--- src/rtl/hex_display_scanner.sv ---
// Scans an N-digit common-anode 7-segment display: one digit per slot, nibble to hex7seg.
// Latency: outputs are combinational from registered state; a new value shows from the next frame.
// Backpressure: one pending buffer; value_ready_o is low until the frame boundary empties it.
//
// Ports:
//   clk_i, rst_i                  clock and synchronous active-high reset
//   value_i / value_valid_i /     hex value offered for display (nibble k -> digit k),
//   value_ready_o                 transferred on valid & ready
//   blank_lz_i                    blank leading zero digits (digit 0 never blanked)
//   dp_i                          decimal-point request per digit
//   digit_o                       nibble of the active digit (to hex7seg d3..d0)
//   anode_no, dp_no               active-low anode enables and decimal point
//   digit_idx_o                   current slot index
module hex_display_scanner #(
    parameter int NUM_DIGITS     = 4,
    parameter int REFRESH_CYCLES = 50000,
    parameter int GUARD_CYCLES   = 500
) (
    input  logic                    clk_i,
    input  logic                    rst_i,
    input  logic [4*NUM_DIGITS-1:0] value_i,
    input  logic                    value_valid_i,
    output logic                    value_ready_o,
    input  logic                    blank_lz_i,
    input  logic [NUM_DIGITS-1:0]   dp_i,
    output logic [3:0]              digit_o,
    output logic [NUM_DIGITS-1:0]   anode_no,
    output logic                    dp_no,
    output logic [2:0]              digit_idx_o
);

    localparam int CNT_W = $clog2(REFRESH_CYCLES);
    localparam logic [CNT_W-1:0] CNT_LAST   = CNT_W'(REFRESH_CYCLES - 1);
    localparam logic [CNT_W-1:0] GUARD_LAST = CNT_W'((GUARD_CYCLES > 0) ? GUARD_CYCLES - 1 : 0);
    localparam logic [2:0]       IDX_LAST   = 3'(NUM_DIGITS - 1);

    typedef enum logic {
        S_GUARD = 1'b0,
        S_DRIVE = 1'b1
    } state_t;

    // With no guard interval every slot starts directly in DRIVE.
    localparam state_t SLOT_START = (GUARD_CYCLES == 0) ? S_DRIVE : S_GUARD;

    state_t                  state;
    state_t                  state_nxt;
    logic [CNT_W-1:0]        cnt;
    logic [2:0]              idx;
    logic [4*NUM_DIGITS-1:0] disp;
    logic [4*NUM_DIGITS-1:0] pend;
    logic                    pend_full;

    logic slot_end;
    logic frame_end;
    logic accept;

    assign slot_end  = (cnt == CNT_LAST);
    assign frame_end = slot_end && (idx == IDX_LAST);
    assign accept    = value_valid_i && !pend_full;

    // State register
    always_ff @(posedge clk_i) begin
        if (rst_i) begin
            state <= SLOT_START;
        end else begin
            state <= state_nxt;
        end
    end

    // Next-state logic
    always_comb begin
        state_nxt = state;
        case (state)
            S_GUARD: if (cnt == GUARD_LAST) state_nxt = S_DRIVE;
            S_DRIVE: if (slot_end)          state_nxt = SLOT_START;
            default: state_nxt = SLOT_START;
        endcase
    end

    // Slot counter, digit index and the two value buffers
    always_ff @(posedge clk_i) begin
        if (rst_i) begin
            cnt       <= '0;
            idx       <= '0;
            disp      <= '0;
            pend      <= '0;
            pend_full <= 1'b0;
        end else begin
            if (slot_end) begin
                cnt <= '0;
                idx <= (idx == IDX_LAST) ? 3'd0 : idx + 3'd1;
            end else begin
                cnt <= cnt + 1'b1;
            end

            // A full pend cannot accept in the same cycle, so the boundary copy and
            // a new transfer never collide; a transfer on the boundary lands in pend only.
            if (frame_end && pend_full) begin
                disp      <= pend;
                pend_full <= 1'b0;
            end else if (accept) begin
                pend      <= value_i;
                pend_full <= 1'b1;
            end
        end
    end

    // Output logic
    logic [NUM_DIGITS-1:0] blank_mask;
    logic                  zero_run;
    logic                  cur_blank;
    logic                  cur_dp;
    logic                  drive_on;

    always_comb begin
        // Walk from the most significant digit down; a digit is a leading zero while
        // every nibble from it upward is zero.
        zero_run   = 1'b1;
        blank_mask = '0;
        for (int k = NUM_DIGITS - 1; k >= 0; k--) begin
            zero_run      = zero_run && (disp[4*k +: 4] == 4'h0);
            blank_mask[k] = blank_lz_i && zero_run && (k > 0);
        end

        digit_o   = 4'h0;
        cur_blank = 1'b0;
        cur_dp    = 1'b0;
        for (int k = 0; k < NUM_DIGITS; k++) begin
            if (idx == 3'(k)) begin
                digit_o   = disp[4*k +: 4];
                cur_blank = blank_mask[k];
                cur_dp    = dp_i[k];
            end
        end

        drive_on = (state == S_DRIVE) && !cur_blank;
        anode_no = '1;
        for (int k = 0; k < NUM_DIGITS; k++) begin
            if (drive_on && (idx == 3'(k))) anode_no[k] = 1'b0;
        end
        dp_no = drive_on ? !cur_dp : 1'b1;
    end

    assign value_ready_o = !pend_full;
    assign digit_idx_o   = idx;

endmodule

--- config.mk ---
export PLATFORM = ihp-sg13g2
export DESIGN_NAME = hex_display_scanner
export DESIGN_NICKNAME = d
export VERILOG_FILES = /design/src/rtl/hex_display_scanner.sv
export SDC_FILE = /design/constraint.sdc
export NUM_CORES = 1
export LEC_CHECK = 0
export ABC_AREA = 1
export BUFFER_PORTS_ARGS = -buffer_cell sg13g2_buf_2
export CAP_MARGIN = 20
export CELL_PAD_IN_SITES_DETAIL_PLACEMENT = 1
export CELL_PAD_IN_SITES_GLOBAL_PLACEMENT = 2
export CORE_ASPECT_RATIO = 0.5
export CORE_MARGIN = 18
export CORE_UTILIZATION = 34
export DETAILED_ROUTE_END_ITERATION = 10
export PLACE_DENSITY_LB_ADDON = 0.15
export SYNTH_ARGS = -nofsm -noshare
export SYNTH_HDL_FRONTEND = slang
export SYNTH_SLANG_ARGS = --single-unit
--- constraint.sdc ---
create_clock -name clk_i -period 1.29 [get_ports clk_i]
set_input_delay 0.0645 -clock clk_i [delete_from_list [all_inputs] [get_ports clk_i]]
set_output_delay 0.0645 -clock clk_i [all_outputs]
set_load 0.01 [all_outputs]
==> results of run 1 <==
flip-flops by register name (all words and copies together) (netlist names):
name / count
pend_full: 1
disp: 16
digit_idx_o: 3
cnt: 16
state: 1
pend: 16
power by group:
part,internal (uW),switching [uW],total (uW)
Clock,520,409,930
Sequential,2280,16.7,2290
Combinational,51.4,83.5,135
cell type report:
class / count / area (um^2)
Clock buffer: 9 / 212
Sequential cell: 53 / 2610
Multi-Input combinational cell: 173 / 1610
Clock inverter: 3 / 16.3
Timing Repair Buffer: 93 / 965
Fill cell: 935 / 6880
Inverter: 56 / 321
Tie cell: 53 / 385
layer usage:
metal / routed length (um) / GRT usage, % / vias up / share of wire [%]
Metal5: 0 / 0 / - / 0
Metal4: 18 / 0 / 0 / 0.19
Metal3: 3810 / 8.96 / 8 / 40
Metal2: 5640 / 14.9 / 993 / 60
Metal1: - / - / 1255 / -
worst paths after layout:
check | startpoint | end | slack, ps
worst max-delay path | cnt[2]$_SDFF_PP0_ | cnt[15]$_SDFF_PP0_ | -40
worst min-delay path | value_i[4] | pend[4]$_SDFFE_PP0P_ | 50
worst max register to register | cnt[2]$_SDFF_PP0_ | cnt[15]$_SDFF_PP0_ | -40
worst min register to register | pend[13]$_SDFFE_PP0P_ | disp[13]$_SDFFE_PP0P_ | 290
cells by family after synthesis:
group	Yosys count	share of synthesized area [%]
other cells	1	0.159
buf+inv	66	8.53
compound gates	77	15.6
simple gates	96	18.9
flops	53	56.8
Yosys cell counts (all sizes together):
| cell | number |
|---|---|
| nor2 | 26 |
| a21oi | 32 |
| inv | 56 |
| nand4 | 6 |
| nand2b | 2 |
| nor3 | 22 |
| nor2b | 4 |
| a22oi | 7 |
| tiehi | 1 |
| buf | 10 |
| nor4 | 8 |
| dfrbpq | 53 |
| nand3b | 1 |
| o21ai | 37 |
| a21o | 1 |
| nand3 | 6 |
| nand2 | 21 |
what timing repair did:
action,in CTS,in global routing
endpoints found under the setup margin,23,41
gates cloned,0,0
setup buffers,18,5
pin swaps,5,6
endpoints found under the hold margin,0,0
hold buffers,0,0
gates resized for setup,16,14
through the flow:
step / cell area [um^2] / total power, uW
after floorplan: 4950 / 2390
after global placement: 5530 / 2440
after detailed placement: 5530 / 2440
after CTS: 6030 / 3390
after global routing: 6120 / 3480
final: 6120 / 3360
critical path, stage by stage (launching register included):
cell and delay (ps):
dfrbpq_2 210, inv_8 30, nor3_2 120, nand4_1 170
nor3_2 120, nand4_1 160, nor3_2 180, nand2_2 90
nand2b_2 40, nor2b_2 90
==> reports/qor.txt, run 1 <==
Synthesis-to-finish area growth: 33.8%
Arrival @ worst endpoint: 1390 ps
Global placement routability congestion: 0.463
Final slew viol count: 0
Critical path type: reg -> reg
Tcrit/Tclk final: 103%
CP Launch Type: flop
Tap Cells: 0
Fin nets: 463
Num CTS Buffers: 9
Vias in the first global route: 2476
Setup tns final: -67.7 ps
Ant diodes: 0
Via density per instance: 5.13
Setup WS pre-CTS: -74.1 ps
CP max FO: 4
Final setup violation count: 2
Failing checks: setup timing
Unique cell type count in the Yosys netlist: 23
Ports: 37
Largest area contributor in the netlist: dfrbpq_1
Die height: 118 um
Cells on Worst Hold Path: 3
Hold slack: 45.0 ps
Grt ovf: 0
Most frequent cells in the layout: inv_1, tiehi, dfrbpq_1, buf_1, buf_2
F_max: 0.751 GHz
Largest cells by area after synthesis: dfrbpq_1, o21ai_1, inv_1
Antenna viol nets, final: 0
Per-cell routed wire length: 21.5 um
Remaining DRCs: 0
Initial DRC Count: 82
Worst Path Required: 1350 ps
H-tree levels: 3
Cell count after placement: 410
DIE WIDTH: 200 um
Top-area cell type share of the netlist area: 56.8%
Post-Syn Area: 4570 um^2
Leakage power: 0.417 uW
HPWL after DPL: 7.32 mm
Final WL: 9.47 mm
Synthesized area per cell: 15.6 um^2
Core footprint: 13000 um^2
Synth Register Bits: 53
Worst-Margin Slew: 203 ps
Final worst setup slack: -40.9 ps
GRT Util Overall: 5.80%
Worst-case clock skew: 3.44 ps
HP Class: in -> reg
Share of layout cells above drive strength 1: 18.2%
CTS tree: done
Clock Latency Late Sink: 180 ps
Mapped Cells: 293
Die area: 23600 um^2
Std cell rows: 21
Period minus WS final: 1330 ps
R2r worst-path depth: 9
Max VDD drop: 7.71 mV
Largest net degree at the start of global routing: 9
Clk sinks: 53
Global-route wire length before repair: 15.5 mm
Max transition margin: 91.9%
Initial antenna violation count: 0
Fin cells: 440
Starting Density: 35.2%
Status: finished, violations left
CTS Buffer Depth: 2
Drt first pass iters: 4
Worst-path clk slew: 30 ps
Final hold vios: 0
Root Buffer Master: buf_8
Pins over their fanout limit: 0
PD cells: 549 nW/um^2
Commonest non-fill, non-tap cell in the layout: inv_1
Worst setup EP type: flop
Via count: 2256
Register area share after synthesis: 56.8%
IO Port Bufs: 36
Final Core Density: 47.1%
Yosys warning total: 1
RSZ-0062 raised after global routing: true
Max_cap viols: 0
(Power assumes the default switching activity.)
==> inputs of run 2 (changes only) <==
- ABC_AREA: 1 -> unset
- CORE_UTILIZATION: 34 -> 35
- SKIP_LAST_GASP: unset -> 1
==> run 2 against run 1 <==
Against the previous run:
- non-clock buffer count is 13 lower
- setup slack better by 130 ps
- largest cell class unchanged
- register-to-register slack better by 130 ps
- final cell count is 6.8% lower
- die area is 3.8% higher
- cell area is 0.33% higher
- fmax is 11% higher
- critical endpoint is now disp[15]$_SDFFE_PP0P_
- the flow now finishes without violations
- clock-buffer cell count is 4 higher
==> reports/qor.txt, run 2 <==
Status: complete, no violations
CP max FO: 7
Synth Register Bits: 53
IO Port Bufs: 36
RSZ-0062 raised after global routing: true
Vias in the first global route: 2384
Worst Path Required: 1350 ps
CTS tree: done
Crit path to: disp[15]$_SDFFE_PP0P_
Max_cap viols: 0
Max VDD drop: 5.82 mV
Pins over their fanout limit: 0
Worst-Margin Slew: 286 ps
Starting Density: 37.2%
Largest registers: cnt: 16 flops, disp: 16 flops, pend: 16 flops
FF+latch area: 2600 um^2
CP bufs+invs: 2
HP Class: in -> reg
Hold_sp: value_i[12]
Count leader, synth: dfrbpq_1
Max transition margin: 88.6%
Setup tns final: 0 ps
Multi-input gate area: 2170 um^2
Worst-case clock skew: 3.31 ps
Std cell rows: 21
Tcrit/Tclk final: 93.0%
Final setup violation count: 0
Synthesized area per cell: 17.8 um^2
F_max: 0.834 GHz
Final slew viol count: 0
Die height: 120 um
Largest net degree at the start of global routing: 9
R2R setup slack: 90 ps
Synthesis-to-finish area growth: 24.2%
Tap Cells: 0
Worst path cell trace: and4_2, nand4_1, nor3_2, buf_2, buf_8, mux2_2
Antenna viol nets, final: 0
DIE WIDTH: 204 um
R2r worst-path depth: 6
Post-Syn Area: 4940 um^2
Final worst setup slack: 90.5 ps
Final Core Density: 46.1%
Initial antenna violation count: 0
Via count: 2134
Reg-to-Reg End: disp[15]$_SDFFE_PP0P_
Crit path depth: 6
Critical path's slowest cell: dfrbpq_2
Initial DRC Count: 73
Final WL: 9.47 mm
Ports: 37
Switch Pwr: 509 uW
Fin area: 6140 um^2
Unique cell type count in the Yosys netlist: 27
GRT Util Overall: 5.49%
Hold slack: 54.6 ps
Via density per instance: 5.20
Clk sinks: 53
Commonest non-fill, non-tap cell in the layout: tiehi
Ant diodes: 0
Metal2 Wirelength: 5.55 mm
Worst-path clk slew: 30 ps
HPWL after DPL: 7.49 mm
Post-CTS Hold Buffers: 0
Setup WS pre-CTS: 51.2 ps
Crit-path max cell delay: 190 ps
Routed Metal4 length: 82 um
CP top delay family: simple AND/OR/NAND/NOR gates
Arrival @ worst endpoint: 1260 ps
PD cells: 553 nW/um^2
Root Buffer Master: buf_8
Grt ovf: 0
Worst r2r src: cnt[2]$_SDFF_PP0_
Final hold vios: 0
Metal3 wire len: 3.85 mm
Most frequent cells in the layout: tiehi, dfrbpq_1, buf_2, buf_1, nand2_1
Mapped Cells: 277
Post-synth top cells: dfrbpq_1, nand2_1, nor2b_1
DP Area: 5800 um^2
Clock Latency Late Sink: 180 ps
Global placement routability congestion: 0.467
Crit path from: cnt[2]$_SDFF_PP0_
Global-route wire length before repair: 15.3 mm
Per-cell routed wire length: 23.1 um
Leakage power: 0.433 uW
Period minus WS final: 1200 ps
Yosys warning total: 1
Int Power: 2880 uW
Num CTS Buffers: 9
CP Launch Type: flop
Register area share after synthesis: 52.6%
Die area: 24500 um^2
Clock network fraction of total power: 28.6%
Top-area cell type share of the netlist area: 52.6%
Fill count: 936
Core footprint: 13300 um^2
Largest area contributor in the netlist: dfrbpq_1
Seq pwr share: 67.2%
Share of layout cells above drive strength 1: 16.8%
Main flop type after synthesis: dfrbpq_1
Remaining DRCs: 0
Critical path type: reg -> reg
Drt first pass iters: 4
Gate power share: 4.2%
Largest cells by area after synthesis: dfrbpq_1, nor2b_1, nand2_1
Worst setup EP type: flop
Switching share of power: 15.0%
H-tree levels: 3
CTS Buffer Depth: 2
Fin nets: 429
## run 2: cell types whose count changed after synthesis, sizes merged, moves of 6 or more
cell and change:
xnor2 +9, nor3 -16, nand2 +16, a21oi -14, o21ai -32, mux2 +17, nor2b +30, nand4 +6
inv -48, a22oi -7
## run 2: repair_timing
| item | 4_1_cts | 5_1_grt |
|---|---|---|
| resized for setup | 0 | 8 |
| setup buffers | 0 | 7 |
| setup endpoints to repair | 0 | 26 |
## run 2: cell families (layout without fill, tap and decap cells)
logic type / after synthesis / count (layout) / synth area share (%)
AND/OR/NAND/NOR: 139 / 139 / 24.7
flip-flops: 53 / 53 / 52.6
AO/OA/AOI/OAI: 25 / 25 / 4.74
buffers and inverters: 23 / 104 / 3.42
multiplexers: 22 / 22 / 10.4
XOR/XNOR: 14 / 14 / 4.11
other: 1 / 53 / 0.147
## run 2: worst register-to-register path, stage by stage, from the launching register on
cell,delay (ps)
dfrbpq_2,190
and4_2,190
nand4_1,140
nor3_2,180
buf_2,130
buf_8,90
mux2_2,180
## run 2: per-stage QoR
stage                     cells  total power [uW]
final                       410              3390
after global routing        410              3510
after CTS                   403              3420
after detailed placement    387              2440
after global placement      387              2430
after floorplan             329              2380
## run 2: layout make-up
type	instances	area share, %
clock buffer	13	3.93
tie	53	6.27
timing repair buffer	80	11.1
sequential	53	42.4
inverter	8	0.710
clock inverter	3	0.266
multi-input combinational	200	35.3
## run 2: how the worst min path moves through the flow
stage,slack [ps],endpoint,cells after the start
floorplan,170,pend[0]$_SDFFE_PP0P_,2
global placement,230,pend[0]$_SDFFE_PP0P_,3
detailed placement,240,pend[3]$_SDFFE_PP0P_,3
CTS,40,pend[3]$_SDFFE_PP0P_,3
global route,40,pend[12]$_SDFFE_PP0P_,3
finish,50,pend[12]$_SDFFE_PP0P_,3
## run 2: power by group through the flow
stage | Sequential, uW | Clock (uW) | Combinational (uW)
2_1_floorplan | 2300 | 0 | 80.1
3_3_place_gp | 2300 | 0 | 130
3_5_place_dp | 2300 | 0 | 134
4_1_cts | 2280 | 1010 | 135
5_1_grt | 2280 | 1070 | 162
6_report | 2280 | 970 | 143
## run 2: per-layer routing
layer   track usage (%)  share of wire [%]  up-vias
Metal1                -                  -     1200
Metal2             14.4                 59      920
Metal3             8.41                 41       14
Metal4                0               0.87        0
Metal5                0                  0        -
==> inputs of run 3 (changes only) <==
==> constraint.sdc (replaced) <==
create_clock -name clk_i -period 1.29 [get_ports clk_i]
set_input_delay 0.129 -clock clk_i [delete_from_list [all_inputs] [get_ports clk_i]]
set_output_delay 0.129 -clock clk_i [all_outputs]
set_load 0.01 [all_outputs]
==> run 3 against run 2 <==
Against the previous run:
- setup slack got worse by 47 ps
- clock-buffer cell count did not move
- combinational power is 4% lower
- register-to-register slack got worse by 50 ps
- fmax is 3.8% lower
- largest cell class unchanged
==> reports/qor.txt, run 3 (synthesis results as in run 2) <==
Crit path from: cnt[2]$_SDFF_PP0_
Per-cell routed wire length: 23.0 um
Most frequent cells in the layout: tiehi, dfrbpq_1, buf_2, nand2_1, nor2b_1
Core footprint: 13300 um^2
Largest registers: cnt: 16 flops, disp: 16 flops, pend: 16 flops
R2R setup slack: 40 ps
Max_cap viols: 0
Die height: 120 um
Setup WS pre-CTS: -38.4 ps
Leakage power: 0.434 uW
Period minus WS final: 1250 ps
Starting Density: 37.2%
Max VDD drop: 6.44 mV
Antenna viol nets, final: 0
Via density per instance: 5.24
Synthesis-to-finish area growth: 23.8%
Critical path type: reg -> reg
Fin cells: 405
Via count: 2121
R2r worst-path depth: 6
IO Port Bufs: 36
Tcrit/Tclk final: 96.7%
Max transition margin: 90.3%
Reg-to-Reg End: cnt[11]$_SDFF_PP0_
Final slew viol count: 0
Initial antenna violation count: 0
RSZ-0062 raised after global routing: true
Post-CTS Hold Buffers: 0
Ports: 37
DIE WIDTH: 204 um
Worst r2r src: cnt[2]$_SDFF_PP0_
HPWL after DPL: 7.43 mm
Worst-path clk slew: 30 ps
Global placement routability congestion: 0.465
Status: complete, no violations
CP Launch Type: flop
CP max FO: 7
Final hold vios: 0
Remaining DRCs: 0
Root Buffer Master: buf_8
Final setup violation count: 0
Fin nets: 424
Grt ovf: 0
Final WL: 9.33 mm
DP Area: 5810 um^2
Worst setup EP type: flop
CTS Buffer Depth: 2
Drt first pass iters: 4
Final worst setup slack: 43.2 ps
Fill count: 938
Commonest non-fill, non-tap cell in the layout: tiehi
Multi-input gate area: 2180 um^2
Num CTS Buffers: 9
GRT Util Overall: 5.47%
PD cells: 555 nW/um^2
F_max: 0.802 GHz
Clock Latency Late Sink: 180 ps
Worst-case clock skew: 2.65 ps
Crit path to: cnt[11]$_SDFF_PP0_
CTS tree: done
Worst-Margin Slew: 244 ps
Std cell rows: 21
HP Class: in -> reg
Die area: 24500 um^2
Vias in the first global route: 2372
Ant diodes: 0
Clk sinks: 53
Tap Cells: 0
FF+latch area: 2600 um^2
Fin area: 6120 um^2
Pins over their fanout limit: 0
Largest net degree at the start of global routing: 9
Cell count after placement: 387
Setup tns final: 0 ps
Worst Path Required: 1350 ps
Initial DRC Count: 78
Arrival @ worst endpoint: 1310 ps
Global-route wire length before repair: 14.9 mm
H-tree levels: 3
Share of layout cells above drive strength 1: 17.3%
==> run 3: cell types whose count changed in the layout (fill, tap and decap cells not counted), sizes merged <==
cell and change:
buf -5
==> run 3: per-layer routing <==
metal   wire length (um)  GRT usage, %
Metal2              5490          14.5
Metal3              3790          8.25
Metal4                46             0
Metal5                 0             0
==> run 3: final cells by class <==
class	count	area share, %
Clock buffer	13	3.95
Clock inverter	3	0.267
Inverter	8	0.712
Multi-Input combinational cell	200	35.6
Sequential cell	53	42.6
Tie cell	53	6.29
Timing Repair Buffer	75	10.6
==> run 3: worst min path at each step <==
stage          depth (start not counted)                    end  slack [ps]                 start
2_1_floorplan                          2   pend[0]$_SDFFE_PP0P_         230            value_i[0]
3_3_place_gp                           2   pend[5]$_SDFFE_PP0P_         290  pend[5]$_SDFFE_PP0P_
3_5_place_dp                           2   pend[5]$_SDFFE_PP0P_         290  pend[5]$_SDFFE_PP0P_
4_1_cts                                3  pend[11]$_SDFFE_PP0P_         100           value_i[11]
5_1_grt                                3  pend[11]$_SDFFE_PP0P_          90           value_i[11]
6_report                               3  pend[15]$_SDFFE_PP0P_         120           value_i[15]
==> run 3: metrics by stage <==
step	power (uW)	util (%)	hold WS, ps
3_5_place_dp	2440	43.7	291
3_3_place_gp	2430	43.7	286
6_report	3390	46.0	118
5_1_grt	3510	46.0	93.2
4_1_cts	3430	45.6	104
2_1_floorplan	2380	-	235
==> run 3: timing repair <==
item                                    CTS  global route
gates resized for setup                   1             7
endpoints found under the setup margin    7            31
setup buffers                             0             2
pin swaps                                 0             1
==> run 3: critical path, cell delays in order (launching register included) <==
cell,delay [ps]
dfrbpq_2,210
and4_2,200
nand4_1,150
buf_1,150
o21ai_1,190
buf_2,180
nor2_1,60
==> run 3: report_power, final <==
group | internal, uW | switching, uW | total, uW
registers | 2270 | 14.4 | 2280
clock network | 555 | 417 | 973
logic | 57.3 | 79.4 | 137
